===== config.mk =====
export PLATFORM = ihp-sg13g2
export DESIGN_NAME = pc_gen
export DESIGN_NICKNAME = d
export VERILOG_FILES = /design/src/rtl/pc_gen.sv
export SDC_FILE = /design/constraint.sdc
export NUM_CORES = 1
export LEC_CHECK = 0
export BUFFER_PORTS_ARGS = -buffer_cell sg13g2_buf_2
export CELL_PAD_IN_SITES_DETAIL_PLACEMENT = 0
export CELL_PAD_IN_SITES_GLOBAL_PLACEMENT = 1
export CORE_UTILIZATION = 43
export CTS_CLUSTER_SIZE = 4
export DETAILED_ROUTE_END_ITERATION = 10
export GPL_ROUTABILITY_DRIVEN = 0
export PLACE_DENSITY = 0.86
export REMOVE_ABC_BUFFERS = 1
export SYNTH_ARGS = -nofsm -noshare
export SYNTH_HDL_FRONTEND = slang
export SYNTH_SLANG_ARGS = --single-unit

===== constraint.sdc =====
create_clock -name clk -period 3.26 [get_ports clk]
set_clock_uncertainty 0.2 [all_clocks]
set_input_delay 0.163 -clock clk [delete_from_list [all_inputs] [get_ports clk]]
set_output_delay 0.163 -clock clk [all_outputs]
set_load 0.005 [all_outputs]

===== src/rtl/pc_gen.sv =====
// ---------------------------------------------------------------------------
// pc_gen -- fetch-address generator for the F stage.
//
// Holds the registered fetch address F_pc and resolves the branch/jump
// decision of the instruction currently in D. A taken decision that cannot
// be applied because instruction memory is not accepting this cycle is
// parked in a pending target register and applied on the next advance.
//
// Parameters
//   RESET_PC  : fetch address loaded by reset (default 32'h0000_3000)
//   ADDR_W    : PC width, 30..32; upper bits beyond ADDR_W are dropped
//
// Ports
//   clk       in   single clock, all state updates on the rising edge
//   reset     in   synchronous, active-high
//   stall     in   hazard freeze of F and D; PC holds, D decision ignored
//   im_ready  in   instruction memory accepts F_pc this cycle
//   D_valid   in   D holds a real, non-nullified instruction
//   NPCOp     in   D branch/jump class (see npc_op_e; 13-15 act as seq)
//   D_pc      in   PC of the D instruction
//   imm26     in   instruction index field; [15:0] is the branch offset
//   RD1, RD2  in   forwarded rs / rt values
//   F_pc      out  registered fetch address
//   redirect  out  D decision taken and accepted this cycle
//   D_link    out  taken link op; link address is D_pc+8
//   pending   out  a redirect is latched and not yet applied
//   F_nullify out  instruction fetched at F_pc is killed on entry to D
//
// Configuration
//   PC_GEN_BRANCH_LIKELY_EN : when defined, an accepted not-taken bgezall
//   nullifies the following fetch. When undefined, bgezall behaves as
//   bgezal and F_nullify is tied low.
// ---------------------------------------------------------------------------
module pc_gen #(
    parameter logic [31:0] RESET_PC = 32'h0000_3000,
    parameter int unsigned ADDR_W   = 32
) (
    input  logic              clk,
    input  logic              reset,
    input  logic              stall,
    input  logic              im_ready,
    input  logic              D_valid,
    input  logic [3:0]        NPCOp,
    input  logic [ADDR_W-1:0] D_pc,
    input  logic [25:0]       imm26,
    input  logic [31:0]       RD1,
    input  logic [31:0]       RD2,
    output logic [ADDR_W-1:0] F_pc,
    output logic              redirect,
    output logic              D_link,
    output logic              pending,
    output logic              F_nullify
);

    typedef enum logic [3:0] {
        OP_SEQ     = 4'd0,
        OP_BEQ     = 4'd1,
        OP_BNE     = 4'd2,
        OP_BLEZ    = 4'd3,
        OP_BGTZ    = 4'd4,
        OP_BLTZ    = 4'd5,
        OP_BGEZ    = 4'd6,
        OP_J       = 4'd7,
        OP_JAL     = 4'd8,
        OP_JR      = 4'd9,
        OP_JALR    = 4'd10,
        OP_BGEZAL  = 4'd11,
        OP_BGEZALL = 4'd12
    } npc_op_e;

    localparam logic [ADDR_W-1:0] RESET_PC_W = RESET_PC[ADDR_W-1:0];
    localparam logic [ADDR_W-1:0] PC_STEP    = ADDR_W'(4);

    npc_op_e           op;
    logic              accepted;
    logic              advance;
    logic              taken;
    logic              is_link;
    logic              rd1_neg;
    logic              rd1_zero;
    logic [31:0]       br_off;
    logic [ADDR_W-1:0] br_tgt;
    logic [ADDR_W-1:0] j_tgt;
    logic [ADDR_W-1:0] target;
    logic [ADDR_W-1:0] pend_tgt;

    // Codes 13-15 are outside the enum and fall to the default (sequential).
    assign op       = npc_op_e'(NPCOp);
    assign accepted = D_valid && !stall;
    assign advance  = im_ready && !stall;

    assign rd1_neg  = RD1[31];
    assign rd1_zero = (RD1 == 32'd0);

    // Branch offset is formed at 32 bits, then truncated so that narrow
    // PCs wrap modulo 2^ADDR_W exactly like the full-width sum.
    assign br_off = {{14{imm26[15]}}, imm26[15:0], 2'b00};
    assign br_tgt = D_pc + PC_STEP + br_off[ADDR_W-1:0];
    assign j_tgt  = {D_pc[ADDR_W-1:28], imm26, 2'b00};

    // Decision logic depends only on D-side inputs and stall, never on
    // im_ready, so there is no path from memory handshake to redirect.
    always_comb begin
        taken   = 1'b0;
        is_link = 1'b0;
        target  = br_tgt;
        case (op)
            OP_BEQ:  taken = (RD1 == RD2);
            OP_BNE:  taken = (RD1 != RD2);
            OP_BLEZ: taken = rd1_neg || rd1_zero;
            OP_BGTZ: taken = !rd1_neg && !rd1_zero;
            OP_BLTZ: taken = rd1_neg;
            OP_BGEZ: taken = !rd1_neg;
            OP_J: begin
                taken  = 1'b1;
                target = j_tgt;
            end
            OP_JAL: begin
                taken   = 1'b1;
                is_link = 1'b1;
                target  = j_tgt;
            end
            OP_JR: begin
                taken  = 1'b1;
                target = RD1[ADDR_W-1:0];
            end
            OP_JALR: begin
                taken   = 1'b1;
                is_link = 1'b1;
                target  = RD1[ADDR_W-1:0];
            end
            OP_BGEZAL, OP_BGEZALL: begin
                taken   = !rd1_neg;
                is_link = !rd1_neg;
            end
            default: begin
                taken   = 1'b0;
                is_link = 1'b0;
            end
        endcase
    end

    assign redirect = accepted && taken;
    assign D_link   = accepted && is_link;

    always_ff @(posedge clk) begin
        if (reset) begin
            F_pc     <= RESET_PC_W;
            pending  <= 1'b0;
            pend_tgt <= '0;
        end else if (advance) begin
            if (pending) begin
                // Older parked target goes first; a coincident redirect is
                // parked behind it, so pending stays set in that case.
                F_pc <= pend_tgt;
                if (redirect) begin
                    pend_tgt <= target;
                end else begin
                    pending <= 1'b0;
                end
            end else if (redirect) begin
                F_pc <= target;
            end else begin
                F_pc <= F_pc + PC_STEP;
            end
        end else if (redirect) begin
            // Latest redirect wins while waiting for memory.
            pend_tgt <= target;
            pending  <= 1'b1;
        end
    end

`ifdef PC_GEN_BRANCH_LIKELY_EN
    // Not-taken branch-likely kills the fetch behind it; the flag survives
    // until the next advance consumes that fetch.
    always_ff @(posedge clk) begin
        if (reset) begin
            F_nullify <= 1'b0;
        end else if (accepted && (op == OP_BGEZALL) && !taken) begin
            F_nullify <= 1'b1;
        end else if (advance) begin
            F_nullify <= 1'b0;
        end
    end
`else
    assign F_nullify = 1'b0;
`endif

endmodule


==> results of run 1 <==
path summary, 6_finish.rpt:
kind	start	end	slack [ns]
max	F_pc[3]	F_pc[30]	0.45
min	RD1[16]	pend_tgt[16]	0.008
max reg2reg	F_pc[3]	F_pc[30]	0.45
min reg2reg	pend_tgt[14]	pend_tgt[14]	0.11
layout by cell type (no fill, tap or decap):
cell type and instances:
tielo 1, and4_1 7, a221oi_1 32, buf_16 16, buf_2 166, nand4_1 12, tiehi 65, mux2_1 14
buf_1 55, nand2_2 1, inv_1 44, a21oi_2 1, and2_2 1, buf_8 1, nand3b_1 6, a21oi_1 76
nor3_2 1, nor2b_1 13, xnor2_1 45, and4_2 2, and2_1 43, nand2_1 77, and3_2 1, a21o_1 10
xor2_1 52, nor3_1 40, nand3_1 20, nor2_1 108, o21ai_1 95, or2_1 10, a22oi_1 29, nand2b_1 15
nor2_2 2, dfrbpq_1 65, dlygate4sd3_1 6, nor4_1 22, or3_1 6, and3_1 7
per-stage QoR:
stage               setup slack, ns  total power, uW
finish                        0.454             2710
global route                  0.356             2810
CTS                           0.502             2710
detailed placement            0.511             1650
global placement              0.542             1650
floorplan                     0.277             1440
registers in the layout (all words and copies together) (netlist names):
| name | flops |
|---|---|
| pend_tgt | 32 |
| F_pc | 32 |
| pending | 1 |
synthesized netlist by cell type:
master    number  area share, %
dfrbpq_1      65             27
xnor2_1       45            5.6
nand4_1       12            1.1
buf_8          4           0.81
xor2_1        52            6.5
and3_1         7           0.77
tielo          1          0.063
a21o_1        10            1.1
buf_4          1           0.13
nand3b_1       6           0.66
nor3_1        40            3.1
buf_2          6           0.47
a22oi_1       29            2.7
nand2_1       77            4.8
nor2_2         2           0.19
and2_2         1          0.094
and3_2         1           0.11
nor2b_1       13            1.0
or2_1         10           0.78
nand2b_1      15            1.2
and4_2         2           0.28
nand3_1       20            1.6
a21oi_1       76            5.9
nor3_2         1           0.14
nor2_1       108            6.8
mux2_1        14            2.2
tiehi          1          0.063
nand2_2        1          0.094
a221oi_1      32            4.0
a21oi_2        1           0.13
buf_1         70            4.4
and2_1        43            3.4
and4_1         7           0.88
or3_1          6           0.66
o21ai_1       95            7.4
nor4_1        22            2.1
inv_1         29            1.4
worst max-delay path: stages, from the launching register on:
cell	delay, ns
dfrbpq_1	0.26
and4_1	0.26
and4_1	0.27
and3_2	0.19
and4_2	0.21
and4_1	0.20
and4_2	0.23
nand2_2	0.11
nor2_2	0.10
nand3_1	0.16
and2_1	0.11
a221oi_1	0.18
a21o_1	0.15
a21oi_1	0.03
routing by layer:
| metal | GRT usage (%) | up-vias | routed length, um |
|---|---|---|---|
| Metal5 | 0 | - | 29 |
| Metal4 | 0.168 | 4 | 1170 |
| Metal3 | 19.2 | 188 | 16000 |
| Metal2 | 23.6 | 3258 | 14700 |
| Metal1 | - | 3675 | - |
kinds of logic (layout without fill, tap and decap cells):
logic type | after synthesis | count (layout) | synth area share [%]
buffers and inverters | 110 | 288 | 7.15
other | 2 | 66 | 0.125
AOI/OAI and AO/OA | 243 | 243 | 21.3
xor gates and xnor gates | 97 | 97 | 12.1
DFF | 65 | 65 | 27.4
and+or+nand+nor | 394 | 394 | 29.7
muxes | 14 | 14 | 2.19
power by group through the flow:
stage	sequential [uW]	clock, uW	combinational (uW)
finish	1160	1050	498
global route	1160	1100	552
CTS	1160	1060	493
detailed placement	1170	0	486
global placement	1170	0	484
floorplan	1160	0	275
cell type report:
type / instances / area [um2] / share of cell area [%]
inverters: 29 / 158 / 1.11
repair buffers: 227 / 2000 / 14.1
clock inverters: 15 / 81.6 / 0.574
flip-flops and latches: 65 / 3180 / 22.4
multi-input cells: 748 / 7580 / 53.2
clock buffers: 17 / 749 / 5.27
tie cells: 66 / 479 / 3.37
==> results.toml, run 1 <==
[final_layout]
stdcell_count = 1167
nFillCells = 1638
drive_above_1_share_pct = 16.5
fin_util_pct = 53.5
nets = 1285
n_antenna_cell = 0
final_cell_area_um2 = 14200
synthToLayoutAreaGrowth_pct = 22.6

[power]
swShare_pct = 22.9
intPower_uw = 2080
ir_drop_mv = 7.69
p_per_area_nw_per_um2 = 190
power_frac_comb_pct = 18.4
p_seq_share_pct = 42.8
p_leak_uw = 0.830
clockPowerShare_pct = 38.8
p_switching_uw = 620

[timing]
fin_setup_tns_ns = 0
fin_crit_ns = 2.81
fin_crit_sh_pct = 86.1
setup-violations-final = 0
rsz0062_at_grt = "no"
tightest_slew_ns = 0.537
slew_violations = 0
hold_violations = 0
drv_fanout = 1
slew-limit-headroom_pct = 78.6
whs_ns = 0.00781
fmax_mhz = 356

[setup_path]
rr_worst_depth = 13
end_kind = "flip-flop"
cp_data_arrival_time_ns = 2.78
cp_max_fo = 6
crit_required_ns = 3.23
start_kind = "flip-flop"
critPathKind = "reg -> reg"

[global_route]
grt_pass1_wl_mm = 48.1
grt_pass1_vias = 7262
grt_max_degree = 17
grt.overflow.total = 0
grt_antenna_before_repair = 0
grt_usage_pct = 10.7

[synthesis]
synth_warnings = 1
synthCells = 925
synth-seq-cells = 65
synth_cell_types = 37
syn_avg_cell_area_um2 = 12.5
yosysSeqAreaShare_pct = 27.4
netlist_area_um2 = 11600

[min_path]
hold-path-cell-count = 3
hold_class = "in -> reg"

[clocking]
cts_setup_buffers = 0
cts_resized = 0
cts.sinks = 65
clkLatencyLatePin_ns = 0.29
cts_tree = "built"
cts_max_level = 4
clockBufferDepth = 2
cts_root_buf = "buf_8"
clkTransAtPathRegs_ns = 0.03
cts_hold_buffers = 6
cts_buffers = 17

[floorplanning]
core-area_um2 = 26600
io_pins = 167
start_util_pct = 43.6
nWellTaps = 0
dieHeight_um = 199
dieArea_um2 = 39700
num_rows = 43
die_width_um = 199

[place]
port_buffers = 165
hpwlAfterDp_mm = 26.6
placed_cells = 1129
placedInstanceArea_um2 = 13300

[detailed_routing]
drt-initial-drc-count = 501
drtAntennaViolNets = 0
routed_wirelength_mm = 31.9
num_vias = 7125
viasPerCell = 6.11
first_pass_iters = 4
drcViolationCount = 0
wl_per_cell_um = 27.4

[run]
drv_cap = 0

[status]
outcome = "finished, violations left"
violations = "max-fanout violations"
(Power assumes the default switching activity.)
==> inputs of run 2 (changes only) <==
==> constraint.sdc (replaced) <==
create_clock -name clk -period 2.6 [get_ports clk]
set_clock_uncertainty 0.2 [all_clocks]
set_input_delay 0.13 -clock clk [delete_from_list [all_inputs] [get_ports clk]]
set_output_delay 0.13 -clock clk [all_outputs]
set_load 0.005 [all_outputs]
==> results.toml, run 2 (same netlist as run 1, synthesis figures left out) <==
[timing]
rsz0062_at_grt = "no"
fin_crit_sh_pct = 95.5
tightest_slew_ns = 0.432
whs_ns = 0.00905
drv_fanout = 1
slew-limit-headroom_pct = 82.8
hold_violations = 0
fin_crit_ns = 2.48
setup-violations-final = 0
fmax_mhz = 403
slew_violations = 0

[floorplanning]
dieArea_um2 = 39700
io_pins = 167
start_util_pct = 43.6
dieHeight_um = 199
num_rows = 43
nWellTaps = 0
core-area_um2 = 26600
die_width_um = 199

[clocking]
clkTransAtPathRegs_ns = 0.03
clockBufferDepth = 2
clkLatencyLatePin_ns = 0.29
cts_buffers = 17
cts.sinks = 65
cts_root_buf = "buf_8"
cts_tree = "built"
cts_max_level = 4

[global_route]
grt_pass1_wl_mm = 49.8
grt_usage_pct = 10.9
grt_pass1_vias = 7588
grt.overflow.total = 0
grt_antenna_before_repair = 0
grt_max_degree = 17

[power]
p_leak_uw = 0.816
p_per_area_nw_per_um2 = 235
ir_drop_mv = 3.65

[detailed_routing]
wl_per_cell_um = 27.1
first_pass_iters = 5
viasPerCell = 6.06
routed_wirelength_mm = 32.6
num_vias = 7286
drtAntennaViolNets = 0
drcViolationCount = 0
drt-initial-drc-count = 426

[final_layout]
nets = 1320
synthToLayoutAreaGrowth_pct = 25.4
final_common_cell = "buf_2"
multi_input_area_um2 = 7600
layout_common_cells = "170 x buf_2, 108 x nor2_1, 95 x o21ai_1, 82 x buf_1, 77 x nand2_1"
top_regs = "F_pc x32, pend_tgt x32, pending x1"
regArea_um2 = 3180
drive_above_1_share_pct = 16.6
stdcell_count = 1202
nFillCells = 1603
n_antenna_cell = 0

[setup_path]
cp_data_arrival_time_ns = 2.45
start_kind = "flip-flop"
slowest_stage = "and4_2"
path_cells = "and4_2 -> and4_1 -> and3_2 -> and4_2 -> and4_1 -> and4_2 -> nand2_2 -> nor2_2 -> nand3_1 -> and2_1 -> a221oi_1 -> a21o_1 -> a21oi_1"
cp_max_fo = 4
critPathKind = "reg -> reg"
end_kind = "flip-flop"
path_common_cell = "and4_2"
crit_required_ns = 2.57
cpPeakStageDelay_ns = 0.24

[place]
hpwlAfterDp_mm = 27.0
placed_cells = 1156
port_buffers = 165

[run]
drv_cap = 0

[status]
outcome = "finished, violations left"
violations = "max-fanout violations"

[min_path]
hold_class = "in -> reg"
## run 2: changes by cell type in the layout (fill, tap and decap cells not counted), moves of 2 or more
cell           previous run  this run
dlygate4sd3_1             6        10
nor4_1                   22        20
nor4_2                    0         2
buf_2                   166       170
buf_1                    55        82
## run 2: path summary, 6_finish.rpt
kind | start | to | slack (ns) | depth (start not counted)
min | imm26[24] | pend_tgt[26] | 0.009 | 5
min reg2reg | pend_tgt[14] | pend_tgt[14] | 0.10 | 2
max reg2reg | F_pc[5] | F_pc[30] | 0.12 | 13
max | F_pc[5] | F_pc[30] | 0.12 | 13
## run 2: repair_timing
item,4_1_cts,5_1_grt
hold endpoints to repair,20,0
setup buffers,0,4
setup endpoints to repair,0,37
hold buffers,10,0
resized for setup,0,5
## run 2: cell type report
cell class / count / area share, %
sequential: 65 / 21.9
inverter: 29 / 1.08
tie: 66 / 3.29
clock buffer: 17 / 5.15
multi-input combinational: 748 / 52.2
timing repair buffer: 262 / 15.8
clock inverter: 15 / 0.561
## run 2: worst max-delay path: cells and delay by family, from the launching register on
| kind | cells | cell delay, ns |
|---|---|---|
| and+or+nand+nor | 10 | 1.63 |
| AOI/OAI and AO/OA | 3 | 0.35 |
| DFF | 1 | 0.18 |
## run 2: power by group
group,switching [uW],internal [uW],total (uW)
clock network,380,936,1320
registers,28.9,1420,1450
logic,378,272,650
## run 2: stage by stage
step | util, % | instance area (um2) | total power, uW | setup WS (ns) | TNS, ns
floorplan | - | 11400 | 1800 | -0.350 | -7.42
global placement | 50.7 | 13500 | 2080 | -0.0134 | -0.0215
detailed placement | 50.7 | 13500 | 2080 | -0.118 | -0.230
CTS | 54.5 | 14500 | 3420 | 0.0653 | 0
global route | 54.7 | 14600 | 3550 | 0.00517 | 0
finish | 54.7 | 14600 | 3410 | 0.117 | 0
## run 2: routing by layer
| metal | routed length [um] | vias to the layer above | global-route usage, % |
|---|---|---|---|
| Metal5 | 0 | - | 0 |
| Metal4 | 1150 | 0 | 0 |
| Metal3 | 16200 | 197 | 19.5 |
| Metal2 | 15200 | 3345 | 24.7 |
| Metal1 | - | 3744 | - |
==> inputs of run 3 (changes only) <==
--- a/config.mk
+++ b/config.mk
@@ -5,15 +5,17 @@
 export SDC_FILE = /design/constraint.sdc
 export NUM_CORES = 1
 export LEC_CHECK = 0
+export ABC_AREA = 1
 export BUFFER_PORTS_ARGS = -buffer_cell sg13g2_buf_2
 export CELL_PAD_IN_SITES_DETAIL_PLACEMENT = 0
 export CELL_PAD_IN_SITES_GLOBAL_PLACEMENT = 1
-export CORE_UTILIZATION = 43
+export CORE_UTILIZATION = 41
 export CTS_CLUSTER_SIZE = 4
 export DETAILED_ROUTE_END_ITERATION = 10
 export GPL_ROUTABILITY_DRIVEN = 0
-export PLACE_DENSITY = 0.86
+export PLACE_DENSITY = 0.95
 export REMOVE_ABC_BUFFERS = 1
+export SLEW_MARGIN = 15
 export SYNTH_ARGS = -nofsm -noshare
 export SYNTH_HDL_FRONTEND = slang
 export SYNTH_SLANG_ARGS = --single-unit
==> results.toml, run 3 <==
[status]
outcome = "finished, violations left"
violations = "max-fanout violations, negative setup slack"

[synthesis]
syn_avg_cell_area_um2 = 12.0
synth_top_area_cell = "dfrbpq_1"
synth_warnings = 1
synth_ff_type = "dfrbpq_1"
ys_top_cells_by_area = "dfrbpq_1 30%, o21ai_1 8.2%, nand2_1 8.1%"
netlist_area_um2 = 10500
synth_most_common_cell = "nand2_1"
yosysSeqAreaShare_pct = 30.3
synthCells = 878
synthTopCellsByCount = "118 x nand2_1, 103 x inv_1, 95 x o21ai_1"
synth_cell_types = 30
synth_top_area_share_pct = 30.3
synth-seq-cells = 65

[clocking]
clkLatencyLatePin_ns = 0.29
cts_root_buf = "buf_8"
cts_buffers = 17
cts_tree = "built"
cts.sinks = 65
cts_max_level = 4
clockBufferDepth = 2
clkTransAtPathRegs_ns = 0.03

[global_route]
grt_max_degree = 17
grt.overflow.total = 0
grt_pass1_vias = 7608
grt_pass1_wl_mm = 50.5
grt_usage_pct = 11.4
grt_antenna_before_repair = 0

[power]
ir_drop_mv = 10.2
p_per_area_nw_per_um2 = 229
p_leak_uw = 0.681

[setup_path]
end_kind = "flip-flop"
crit_required_ns = 2.57
cp_max_fo = 2
timing.rr.start = "F_pc[3]"
r2r_slack_ns = -0.87
cp_data_arrival_time_ns = 3.43
cpPeakStageDelay_ns = 0.19
slowest_stage = "dfrbpq_2"
rr_worst_depth = 47
critPathKind = "reg -> reg"
start_kind = "flip-flop"
crit_path_start = "F_pc[3]"
rr_endpoint = "F_pc[31]"
path_common_cell = "nor2_2"

[timing]
slew-limit-headroom_pct = 87.9
hold_violations = 0
rsz0062_at_grt = "yes"
finalWorstSetupSlack_ns = -0.865
fin_setup_tns_ns = -7.49
whs_ns = 0.0132
fin_crit_sh_pct = 133
fin_crit_ns = 3.47
drv_fanout = 1
fmax_mhz = 289
slew_violations = 0
tightest_slew_ns = 0.303
setup-violations-final = 17

[floorplanning]
die_width_um = 195
io_pins = 167
start_util_pct = 42.4
num_rows = 41
nWellTaps = 0
dieArea_um2 = 38100
core-area_um2 = 24800
dieHeight_um = 195

[min_path]
hp-start = "D_pc[28]"
min_to = "pend_tgt[28]"
hold_class = "in -> reg"
hold-path-cell-count = 5

[final_layout]
nFillCells = 1360
drive_above_1_share_pct = 21.1
synthToLayoutAreaGrowth_pct = 46.3
n_antenna_cell = 0
final_common_cell = "buf_1"
nets = 1491
top_regs = "F_pc x32, pend_tgt x32, pending x1"
fin_util_pct = 62.1
layout_common_cells = "247 x buf_1, 179 x buf_2, 117 x inv_1, 95 x o21ai_1"

[detailed_routing]
drt-initial-drc-count = 652
wl_metal2_mm = 16.0
first_pass_iters = 5
wl_metal3_mm = 15.1
drtAntennaViolNets = 0
viasPerCell = 5.60
routed_wirelength_mm = 33.2
num_vias = 7694
wl_per_cell_um = 24.2
drcViolationCount = 0
wl_metal4_mm = 2.06

[place]
port_buffers = 165
hpwlAfterDp_mm = 24.9

[run]
drv_cap = 0
## run 3: cell count changes after synthesis, moves of 16 or more
cell and delta:
inv_1 +74, nand2_1 +41, and2_1 -39, buf_1 -30, nor3_1 -27, nor2_2 +17, inv_2 +16
## run 3: worst max-delay path by stage
stage / endpoint / slack [ns] / depth (start not counted)
2_1_floorplan: pend_tgt[3] / -1.80 / 9
3_3_place_gp: F_pc[30] / -0.37 / 45
3_5_place_dp: F_pc[31] / -0.55 / 45
4_1_cts: F_pc[31] / -0.54 / 45
5_1_grt: F_pc[31] / -1.12 / 47
6_report: F_pc[31] / -0.87 / 47
## run 3: routing by layer
metal	part of all wire [%]	global-route usage (%)	vias to the layer above
Metal1	-	-	3916
Metal2	48	27.7	3418
Metal3	45	18.6	356
Metal4	6.2	0.393	4
Metal5	0.11	0	-
## run 3: through the flow
| step | instance area, um2 | setup slack [ns] | power, uW | instances |
|---|---|---|---|---|
| 3_5_place_dp | 13500 | -0.547 | 2130 | 1239 |
| 4_1_cts | 15100 | -0.541 | 3460 | 1370 |
| 5_1_grt | 15400 | -1.12 | 3660 | 1373 |
| 2_1_floorplan | 10700 | -1.80 | 1820 | 901 |
| 6_report | 15400 | -0.865 | 3520 | 1373 |
| 3_3_place_gp | 13500 | -0.368 | 2110 | 1239 |
## run 3: cell type report
| type | count | area, um2 | area share [%] |
|---|---|---|---|
| Tie cell | 66 | 479 | 3.12 |
| Clock buffer | 17 | 749 | 4.87 |
| Inverter | 119 | 679 | 4.41 |
| Multi-Input combinational cell | 651 | 6510 | 42.3 |
| Timing Repair Buffer | 440 | 3690 | 24.0 |
| Clock inverter | 15 | 81.6 | 0.531 |
| Sequential cell | 65 | 3190 | 20.7 |
## run 3: what timing repair did
action,CTS,global route
endpoints found under the setup margin,11,59
setup buffers,91,51
hold endpoints to repair,16,0
resized for setup,7,52
pin swaps,18,33
hold buffers,8,0
## run 3: power breakdown
group | total, uW | internal [uW] | switching (uW)
Sequential | 1460 | 1430 | 29.2
Combinational | 742 | 311 | 431
Clock | 1320 | 936 | 382
## run 3: worst max-delay path, delay by kind of cell, from the launching register on
family,cells,cell delay [ns]
flops,1,0.19
compound gates,2,0.24
simple gates,29,1.97
buf+inv,16,0.72
## run 3: cell families (layout without fill, tap and decap cells)
| family | count (synthesis) | count (layout) | share of synthesized area (%) |
|---|---|---|---|
| buf+inv | 160 | 591 | 9.29 |
| compound gates | 239 | 239 | 23.3 |
| xor+xnor | 80 | 80 | 11.0 |
| simple gates | 332 | 332 | 25.9 |
| other cells | 2 | 66 | 0.138 |
| flops | 65 | 65 | 30.3 |
